<file path="config.mk">
export PLATFORM = ihp-sg13g2
export DESIGN_NAME = regfile_wb_queue
export DESIGN_NICKNAME = d
export VERILOG_FILES = /design/src/rtl/regfile_wb_queue.sv
export SDC_FILE = /design/constraint.sdc
export NUM_CORES = 1
export LEC_CHECK = 0
export BUFFER_PORTS_ARGS = -buffer_cell sg13g2_buf_4
export CORE_MARGIN = 35
export CORE_UTILIZATION = 44
export DETAILED_ROUTE_END_ITERATION = 10
export PLACE_DENSITY_LB_ADDON = 0.05
export SKIP_CTS_REPAIR_TIMING = 1
export SYNTH_ARGS = -nofsm -noshare
export SYNTH_HDL_FRONTEND = slang
export SYNTH_SLANG_ARGS = --single-unit
</file>
<file path="constraint.sdc">
create_clock -name clk -period 1.65 [get_ports clk]
set_clock_uncertainty 0.05 [all_clocks]
set_input_delay 0.33 -clock clk [delete_from_list [all_inputs] [get_ports clk]]
set_output_delay 0.33 -clock clk [all_outputs]
set_load 0.01 [all_outputs]
</file>
<file path="src/rtl/regfile_wb_queue.sv">
// Write-back staging queue ahead of the register file's single write port.
// Optional forwarding of the youngest queued data is enabled by WBQ_BYPASS_EN.
module regfile_wb_queue #(
  parameter int unsigned WIDTH  = 32,
  parameter int unsigned DEPTH  = 32,
  parameter int unsigned QDEPTH = 4,
  localparam int unsigned AW = $clog2(DEPTH),
  localparam int unsigned PW = $clog2(QDEPTH),
  localparam int unsigned CW = PW + 1
) (
  input  logic             clk,
  input  logic             rst,
  input  logic             a_valid,
  output logic             a_ready,
  input  logic [AW-1:0]    a_addr,
  input  logic [WIDTH-1:0] a_data,
  input  logic             b_valid,
  output logic             b_ready,
  input  logic [AW-1:0]    b_addr,
  input  logic [WIDTH-1:0] b_data,
  output logic             we0,
  output logic [AW-1:0]    wr_addr0,
  output logic [WIDTH-1:0] wr_din0,
  input  logic [AW-1:0]    rd_addr0,
  input  logic [AW-1:0]    rd_addr1,
  output logic             hz0,
  output logic             hz1,
`ifdef WBQ_BYPASS_EN
  output logic [WIDTH-1:0] fwd_data0,
  output logic [WIDTH-1:0] fwd_data1,
`endif
  output logic [CW-1:0]    count
);

  logic [AW-1:0]    r_addr [QDEPTH];
  logic [WIDTH-1:0] r_data [QDEPTH];
  logic [PW-1:0]    r_head;
  logic [PW-1:0]    r_tail;
  logic [CW-1:0]    r_count;

  logic [CW-1:0]     w_free;
  logic              w_a_push;
  logic              w_b_push;
  logic              w_pop;
  logic [PW-1:0]     w_b_slot;
  logic [QDEPTH-1:0] w_live;
  logic [QDEPTH-1:0] w_hit0;
  logic [QDEPTH-1:0] w_hit1;

  // Readiness looks only at registered occupancy; a slot freed by this cycle's pop is not reused.
  assign w_free   = CW'(QDEPTH) - r_count;
  assign a_ready  = !rst && (w_free >= CW'(1));
  assign b_ready  = !rst && ((w_free >= CW'(2)) || ((w_free >= CW'(1)) && !a_valid));
  assign w_a_push = a_valid && a_ready && (a_addr != '0);
  assign w_b_push = b_valid && b_ready && (b_addr != '0);
  assign w_pop    = (r_count != '0);
  assign w_b_slot = w_a_push ? r_tail + PW'(1) : r_tail;

  // Write port is suppressed during reset so flushed entries never land in the register file.
  assign we0      = w_pop && !rst;
  assign wr_addr0 = w_pop ? r_addr[r_head] : '0;
  assign wr_din0  = w_pop ? r_data[r_head] : '0;
  assign count    = r_count;

  always_ff @(posedge clk) begin
    if (rst) begin
      r_head  <= '0;
      r_tail  <= '0;
      r_count <= '0;
    end else begin
      r_head  <= r_head + PW'(w_pop);
      r_tail  <= r_tail + PW'(w_a_push) + PW'(w_b_push);
      r_count <= r_count + CW'(w_a_push) + CW'(w_b_push) - CW'(w_pop);
    end
  end

  // A is older than B, so it takes the tail slot first.
  always_ff @(posedge clk) begin
    if (w_a_push) begin
      r_addr[r_tail] <= a_addr;
      r_data[r_tail] <= a_data;
    end
    if (w_b_push) begin
      r_addr[w_b_slot] <= b_addr;
      r_data[w_b_slot] <= b_data;
    end
  end

  always_comb begin : p_match
    logic [PW-1:0] v_age;
    w_live = '0;
    w_hit0 = '0;
    w_hit1 = '0;
    v_age  = '0;
    for (int i = 0; i < QDEPTH; i++) begin
      v_age     = PW'(i) - r_head;
      w_live[i] = ({1'b0, v_age} < r_count);
      w_hit0[i] = w_live[i] && (r_addr[i] == rd_addr0);
      w_hit1[i] = w_live[i] && (r_addr[i] == rd_addr1);
    end
  end

  assign hz0 = (rd_addr0 != '0) && (|w_hit0);
  assign hz1 = (rd_addr1 != '0) && (|w_hit1);

`ifdef WBQ_BYPASS_EN
  // Walk oldest to youngest so the youngest match overrides.
  always_comb begin : p_fwd
    logic [PW-1:0] v_idx;
    fwd_data0 = '0;
    fwd_data1 = '0;
    v_idx     = '0;
    for (int k = 0; k < QDEPTH; k++) begin
      v_idx = r_head + PW'(k);
      if (hz0 && w_hit0[v_idx]) fwd_data0 = r_data[v_idx];
      if (hz1 && w_hit1[v_idx]) fwd_data1 = r_data[v_idx];
    end
  end
`endif

endmodule
</file>
==> out/results.txt, run 1 <==
Starting Density: 45.1%
# IOs: 133
clock share of power: 23.7%
# port buffers: 132
Final setup viols: 164
Clock Latency Late Sink: 0.38 ns
Critical path buffers and inverters: 3
share of the synthesized area in the top cell type: 34.3%
initial antenna violation count: 0
total wire length: 62000 um
most common cell in the netlist: and3_1
Cell Chain, Critical Path: buf_8 -> buf_16 -> nor2b_2 -> a21o_1 -> o21ai_1 -> nand4_1 -> a22oi_1 -> buf_4
Max stage delay cell, worst path: dfrbpq_2
switching power: 4.44 mW
Layout Nets: 2041
Critical Path End Type: output port
Post-DP Area: 0.0268 mm2
Diodes inserted: 0
gr usage total: 8.90%
Worst EP required: 1.27 ns
combinational share of power: 31.4%
antenna viol nets, final: 0
CP Launch Type: register
WL Metal3: 27800 um
mapped cell area: 0.0222 mm2
n_taps: 0
Hold Vio Cnt, Final: 0
Register Area: 0.00760 mm2
Overflow after GRT: 0
vias in the first global route: 12100
max incr delay on CP: 0.19 ns
htree depth: 5
Final Cycle Share: 110%
Worst-path clk slew: 0.03 ns
Detail Placement HPWL: 47500 um
pin count of the biggest net entering global routing: 17
Main synth FF type: dfrbpq_1
max_cap viols: 0
worst slack, placed: -0.261 ns
Die X: 294 um
clock buffer count from CTS: 49
Pre-antenna DRT Iters: 4
Leakage: 1390 nW
max-fanout violation count: 1
first-pass GRT wire length: 88600 um
Final min period: 1.81 ns
TritonCTS clock tree: done
Seq pwr share: 45.0%
flip-flop and latch count after synthesis: 155
Final WS setup: -0.159 ns
Die ar.: 0.0867 mm2
Multi-input gate area: 0.0116 mm2
GP Congestion: 0.532
DR DRC count: 0
Area Overhead vs Synth: 45.0%
# clock sinks: 155
delay-heaviest family, CP: compound AO/OA/AOI/OAI gates
clock buffer depth: 3
FMAX: 0.553 GHz
Synth area leader: dfrbpq_1
Rows: 58
WP data arrival: 1.43 ns
DR top layer: Metal5
synth unique cells: 37
Hold Crit Class: in -> reg
design area: 0.0321 mm2
synth warn: 1
DR vias/cell: 6.15
top post-synthesis cells by area: dfrbpq_1 (34%), and3_1 (10%), a221oi_1 (7.5%)
Sw Share: 24.6%
sequential share of the synthesized area: 34.3%
Hold Slack: 0.175 ns
Pwr Density: 562 mW/mm2
Slew Viols, Final: 0
fillers: 2387
DR WL/cell: 31.7 um
DR WL Metal4: 1740 um
Syn Inst Count: 1403
core area: 0.0491 mm2
height of the die: 294 um
via count: 12000
fin util: 65.4%
unrepaired setup endpoints after global routing: yes
internal cell power: 13.6 mW
Worst-Margin Slew: 0.291 ns
share of cells above drive strength 1: 26.1%
CP Class: reg -> out
Crit Path Max Fanout: 6
violated checks: max-fanout violations, negative setup slack
Root Driver: buf_8
relative slew slack: 88.4%
initial drt markers: 711
most frequent cells after synthesis: and3_1 (177), inv_1 (158), dfrbpq_1 (155), a221oi_1 (115), and2_1 (81)
VDD IR max: 7.58 mV
wire length on Metal2: 32400 um
status: finished with violations
Mapped Avg Cell Area: 15.8 um2
Fin Setup TNS: -6.48 ns
registers in the layout (all words and copies together), names as in the netlist:
name	cells
count	3
r_addr	20
r_data	128
r_head	2
r_tail	2
cells in the final DEF (no fill, tap or decap), drive strengths merged, types with 21 or more instances in the layout:
| cell | instances |
|---|---|
| and2 | 81 |
| a21oi | 77 |
| buf | 571 |
| a221oi | 115 |
| tiehi | 155 |
| nor2b | 39 |
| a22oi | 47 |
| inv | 163 |
| o21ai | 76 |
| xnor2 | 25 |
| xor2 | 21 |
| nand3 | 42 |
| or3 | 74 |
| dfrbpq | 155 |
| a21o | 46 |
| and3 | 187 |
| mux4 | 37 |
per-stage QoR:
step / total power, mW / std cells
floorplan: 11.0 / 1557
global placement: 12.7 / 1820
detailed placement: 12.8 / 1822
CTS: 17.1 / 1876
global route: 18.8 / 1956
finish: 18.0 / 1956
power by group through the flow:
stage / sequential, mW / combinational, mW / clock (mW)
floorplan: 7.75 / 3.22 / 0
finish: 8.12 / 5.66 / 4.27
global route: 8.26 / 6.09 / 4.48
detailed placement: 8.17 / 4.64 / 0
global placement: 8.14 / 4.57 / 0
CTS: 8.13 / 4.68 / 4.30
logic make-up (layout without fill, tap and decap cells):
kind of cell	count (synthesis)	count (layout)	share of synthesized area [%]
xor gates and xnor gates	46	46	3.01
DFF	155	155	34.3
and+or+nand+nor	465	465	23.5
buffers and inverters	335	734	13.8
other	1	155	0.0328
muxes	40	40	6.62
AOI/OAI and AO/OA	361	361	18.8
cell type report:
type | count | area share (%)
flip-flops and latches | 155 | 23.7
tie cells | 155 | 3.50
clock buffers | 49 | 4.68
multi-input cells | 912 | 36.2
clock inverters | 5 | 0.0847
inverters | 158 | 2.68
repair buffers | 522 | 29.2
layer usage:
| layer | GRT usage [%] | vias up |
|---|---|---|
| Metal3 | 14.8 | 287 |
| Metal5 | 0 | - |
| Metal2 | 21.4 | 5584 |
| Metal4 | 0.00985 | 2 |
| Metal1 | - | 6166 |
final timing paths:
path                                     from             to  slack [ns]  cells after the start
worst max-delay path                 count[1]            hz1       -0.16                      8
worst min-delay path                a_data[3]   r_data[2][3]        0.17                      3
worst max register to register       count[1]   r_addr[0][4]       -0.11                     14
worst min register to register  r_data[3][31]  r_data[3][31]        0.24                      2
tightest hold or removal path, stage by stage:
cell    delay [ns]
buf_4         0.07
and2_1        0.08
or3_1         0.06
Power figures use the tool's default switching activity.
==> inputs of run 2 (changes only) <==
--- a/config.mk
+++ b/config.mk
@@ -8,8 +8,10 @@
 export BUFFER_PORTS_ARGS = -buffer_cell sg13g2_buf_4
 export CORE_MARGIN = 35
 export CORE_UTILIZATION = 44
+export CTS_CLUSTER_SIZE = 6
 export DETAILED_ROUTE_END_ITERATION = 10
 export PLACE_DENSITY_LB_ADDON = 0.05
+export RECOVER_POWER = 50
 export SKIP_CTS_REPAIR_TIMING = 1
 export SYNTH_ARGS = -nofsm -noshare
 export SYNTH_HDL_FRONTEND = slang
==> out/results.txt, run 2 (synthesized netlist as in run 1, its figures left out) <==
initial antenna violation count: 0 (unchanged)
worst slack, placed: -0.261 ns (unchanged)
# clock sinks: 155 (unchanged)
register bank with the most flops: r_data
Hold Crit Class: in -> reg
fillers: 2388 (+0.042%)
unrepaired setup endpoints after global routing: yes
VDD IR max: 7.58 mV (unchanged)
WP data arrival: 1.43 ns (about the same)
antenna viol nets, final: 0 (unchanged)
share of cells above drive strength 1: 26.0% (-0.10 points)
most frequent cells in the layout: and3_1 (177), buf_8 (170), inv_1 (162)
initial drt markers: 704 (-0.98%)
Final min period: 1.81 ns (-0.000806 ns)
vias in the first global route: 12100 (unchanged)
FMAX: 0.553 GHz (about the same)
TritonCTS clock tree: done
Rows: 58 (unchanged)
Final WS setup: -0.158 ns (+0.000806 ns)
Critical Path End Type: output port
DR vias/cell: 6.16 (about the same)
CP Launch Type: register
n_taps: 0 (unchanged)
Fin Setup TNS: -7.49 ns (-1.01 ns)
Slew Viols, Final: 0 (unchanged)
clock buffer depth: 3 (unchanged)
Die X: 294 um (unchanged)
DR WL/cell: 31.7 um (about the same)
Worst EP required: 1.27 ns (about the same)
Leakage: 1390 nW (about the same)
max_cap viols: 0 (unchanged)
max incr delay on CP: 0.19 ns (about the same)
Crit Path Max Fanout: 6 (unchanged)
Max stage delay cell, worst path: dfrbpq_2
Overflow after GRT: 0 (unchanged)
clock buffer count from CTS: 49 (unchanged)
Reg2Reg Launch Point: count[1]
number of flip-flops under the largest register name: 128 (unchanged)
DR DRC count: 0 (unchanged)
htree depth: 5 (unchanged)
Hold Vio Cnt, Final: 0 (unchanged)
hold_sp: a_data[3]
Cell Chain, Critical Path: buf_8 -> buf_16 -> nor2b_2 -> a21o_1 -> o21ai_1 -> nand4_1 -> a22oi_1 -> buf_4
Area Overhead vs Synth: 45.0% (about the same)
Detail Placement HPWL: 47500 um (unchanged)
# IOs: 133 (unchanged)
Diodes inserted: 0 (unchanged)
Worst-Margin Slew: 0.291 ns (-0.00000548 ns)
Worst-path clk slew: 0.03 ns (about the same)
status: finished with violations
Starting Density: 45.1% (unchanged)
CP Class: reg -> out
Pwr Density: 562 mW/mm2 (about the same)
pin count of the biggest net entering global routing: 17 (unchanged)
first-pass GRT wire length: 88600 um (unchanged)
Layout Nets: 2041 (unchanged)
Die ar.: 0.0867 mm2 (unchanged)
Clock Latency Late Sink: 0.38 ns (about the same)
Final setup viols: 168 (+2.4%)
relative slew slack: 88.4% (about the same)
GP Congestion: 0.532 (unchanged)
Final Cycle Share: 110% (about the same)
fin util: 65.4% (about the same)
gr usage total: 8.90% (unchanged)
max-fanout violation count: 1 (unchanged)
violated checks: max-fanout violations, negative setup slack
core area: 0.0491 mm2 (unchanged)
via count: 12000 (+0.0083%)
total wire length: 62000 um (about the same)
height of the die: 294 um (unchanged)
most common cell after layout, fill and taps aside: and3_1
Pre-antenna DRT Iters: 4 (unchanged)
Root Driver: buf_8
Worst Setup SP: count[1]
# port buffers: 132 (unchanged)
run 2: cell count changes in the layout (fill, tap and decap cells not counted):
cell / change
buf_2: -1
buf_1: +1
nor3_1: +1
nor3_2: -1
run 2: report_power, final:
part | switching (mW) | total (mW) | internal [mW]
clock | 1.39 | 4.27 | 2.89
combinational | 2.24 | 5.66 | 3.42
sequential | 0.816 | 8.12 | 7.30
run 2: through the flow:
step           total power [mW]  hold slack, ns  area, um2  instances
6_report                   18.0           0.175      32100       1956
5_1_grt                    18.8           0.147      32100       1956
4_1_cts                    17.1           0.149      28400       1876
3_5_place_dp               12.8           0.238      26800       1822
3_3_place_gp               12.7           0.235      26800       1820
2_1_floorplan              11.0           0.217      23300       1557
run 2: worst paths after layout:
| kind | cells after the start | slack, ns | end |
|---|---|---|---|
| worst min register to register | 2 | 0.24 | r_data[3][31] |
| worst min-delay path | 3 | 0.17 | r_data[2][3] |
| worst max register to register | 14 | -0.11 | r_addr[0][4] |
| worst max-delay path | 8 | -0.16 | hz1 |
run 2: worst max-delay path, delay by kind of cell, from the launching register on:
family                 cells  cell delay [ns]
AO/OA/AOI/OAI              3             0.39
buffers and inverters      3             0.28
flip-flops                 1             0.19
AND/OR/NAND/NOR            2             0.18
run 2: metal layers:
layer	track usage (%)	part of all wire, %	routed length (um)
Metal5	0	0.0097	6
Metal4	0.00985	2.7	1700
Metal3	14.8	45	27800
Metal2	21.4	52	32500
run 2: final cells by class:
| type | count | area [um2] | share of cell area [%] |
|---|---|---|---|
| multi-input cells | 912 | 11600 | 36.2 |
| repair buffers | 522 | 9370 | 29.2 |
| flip-flops and latches | 155 | 7600 | 23.7 |
| clock buffers | 49 | 1500 | 4.68 |
| tie cells | 155 | 1120 | 3.50 |
| inverters | 158 | 862 | 2.68 |
| clock inverters | 5 | 27.2 | 0.0847 |
==> inputs of run 3 (changes only) <==
==> constraint.sdc (replaced) <==
create_clock -name clk -period 2.2 [get_ports clk]
set_clock_uncertainty 0.05 [all_clocks]
set_input_delay 0.44 -clock clk [delete_from_list [all_inputs] [get_ports clk]]
set_output_delay 0.44 -clock clk [all_outputs]
set_load 0.01 [all_outputs]
==> out/results.txt, run 3 (synthesized netlist as in run 1, its figures left out) <==
status: finished with violations
violated checks: max-fanout violations
Rows: 58 (unchanged)
register bank with the most flops: r_data
Final min period: 2.08 ns
Worst-Margin Slew: 0.445 ns (+0.154 ns)
n_taps: 0 (unchanged)
Die X: 294 um (unchanged)
clock buffer count from CTS: 49 (unchanged)
design area: 0.0268 mm2 (-17%)
Pwr Density: 466 mW/mm2 (-17%)
Final Cycle Share: 94.6%
Hold Slack: 0.182 ns (+0.00751 ns)
Detail Placement HPWL: 46400 um (-2.4%)
share of cells above drive strength 1: 14.6% (-11 points)
max-fanout violation count: 1 (unchanged)
total wire length: 58100 um (-6.3%)
# clock sinks: 155 (unchanged)
Hold Vio Cnt, Final: 0 (unchanged)
Hold Crit Class: in -> reg
initial drt markers: 682 (-3.1%)
Diodes inserted: 0 (unchanged)
GP Congestion: 0.530 (-0.32%)
Final setup viols: 0 (-100%)
height of the die: 294 um (unchanged)
Slew Viols, Final: 0 (unchanged)
Post-DP Area: 0.0253 mm2 (-5.7%)
htree depth: 5 (unchanged)
DR WL/cell: 31.8 um (+0.33%)
pin count of the biggest net entering global routing: 17 (unchanged)
DR DRC count: 0 (unchanged)
vias in the first global route: 11900 (-1.9%)
antenna viol nets, final: 0 (unchanged)
Area Overhead vs Synth: 21.0%
fin util: 54.5% (-11 points)
max_cap viols: 0 (unchanged)
Starting Density: 45.1% (unchanged)
initial antenna violation count: 0 (unchanged)
Pre-antenna DRT Iters: 5 (+1)
Critical Path End Type: output port
gr usage total: 8.71% (-0.19 points)
number of flip-flops under the largest register name: 128 (unchanged)
TritonCTS clock tree: done
Layout Nets: 1911 (-6.4%)
# port buffers: 132 (unchanged)
FMAX: 0.480 GHz
unrepaired setup endpoints after global routing: yes
total power draw: 12.5 mW (-31%)
Root Driver: buf_8
Hold Path Stages: 2 (-1)
Worst-path clk slew: 0.03 ns (about the same)
most frequent cells in the layout: buf_1 (188), and3_1 (177), inv_1 (163)
core area: 0.0491 mm2 (unchanged)
DR vias/cell: 6.34 (+2.9%)
fillers: 2818 (+18%)
Crit Path Max Fanout: 8 (+2)
worst reg-to-reg path cell count: 9 (-5)
worst slack, placed: 0.165 ns (+0.426 ns)
Die ar.: 0.0867 mm2 (unchanged)
Final WS setup: 0.118 ns (+0.277 ns)
via count: 11600 (-3.9%)
VDD IR max: 8.42 mV (+11%)
# IOs: 133 (unchanged)
Worst EP required: 1.71 ns (+0.44 ns)
first-pass GRT wire length: 87200 um (-1.6%)
relative slew slack: 82.2% (-6.1 points)
Clock Latency Late Sink: 0.37 ns (about the same)
most common cell after layout, fill and taps aside: buf_1
CP Class: reg -> out
WP data arrival: 1.59 ns (+0.16 ns)
Leakage: 1550 nW (+11%)
clock buffer depth: 3 (unchanged)
Overflow after GRT: 0 (unchanged)
CP Launch Type: register
run 3: changes by cell type in the layout (fill, tap and decap cells not counted), sizes merged:
cell / before / now
buf: 571 / 440
dlygate4sd2: 0 / 1
run 3: worst max-delay path, stage by stage, from the launching register on:
cell and delay (ns):
dfrbpq_1 0.27, buf_1 0.40, mux4_1 0.29, nor2b_1 0.13, buf_4 0.13
run 3: per-stage QoR:
| step | std cells | setup TNS [ns] |
|---|---|---|
| after floorplan | 1557 | 0 |
| after global placement | 1770 | 0 |
| after detailed placement | 1772 | 0 |
| after CTS | 1826 | 0 |
| after global routing | 1826 | -0.00530 |
| final | 1826 | 0 |
run 3: path summary, 6_finish.rpt:
check | start | end | slack [ns]
setup / recovery | r_head[0] | wr_din0[22] | 0.12
hold / removal | rst | r_tail[0] | 0.18
setup reg to reg | count[1] | r_data[3][18] | 0.41
hold reg to reg | r_data[3][6] | r_data[3][6] | 0.24
run 3: cell type report:
type | count | area (um2) | share of cell area, %
clock buffers | 49 | 1500 | 5.61
clock inverters | 5 | 27.2 | 0.102
inverters | 158 | 860 | 3.21
multi-input cells | 912 | 11500 | 42.9
flip-flops and latches | 155 | 7590 | 28.3
tie cells | 155 | 1120 | 4.20
repair buffers | 392 | 4200 | 15.7
run 3: where the power goes:
part	internal [mW]	switching, mW	total (mW)
clock network	2.16	1.04	3.20
logic	1.74	1.48	3.22
registers	5.47	0.597	6.07
total	9.37	3.12	12.5
run 3: metal layers:
layer   GRT usage (%)  vias to the layer above  wire length [um]  share of wire [%]
Metal5              0                        -                 5             0.0086
Metal4          0.118                        2              1910                3.3
Metal3           14.8                      306             27300                 47
Metal2           20.5                     5371             28900                 50
Metal1              -                     5892                 -                  -
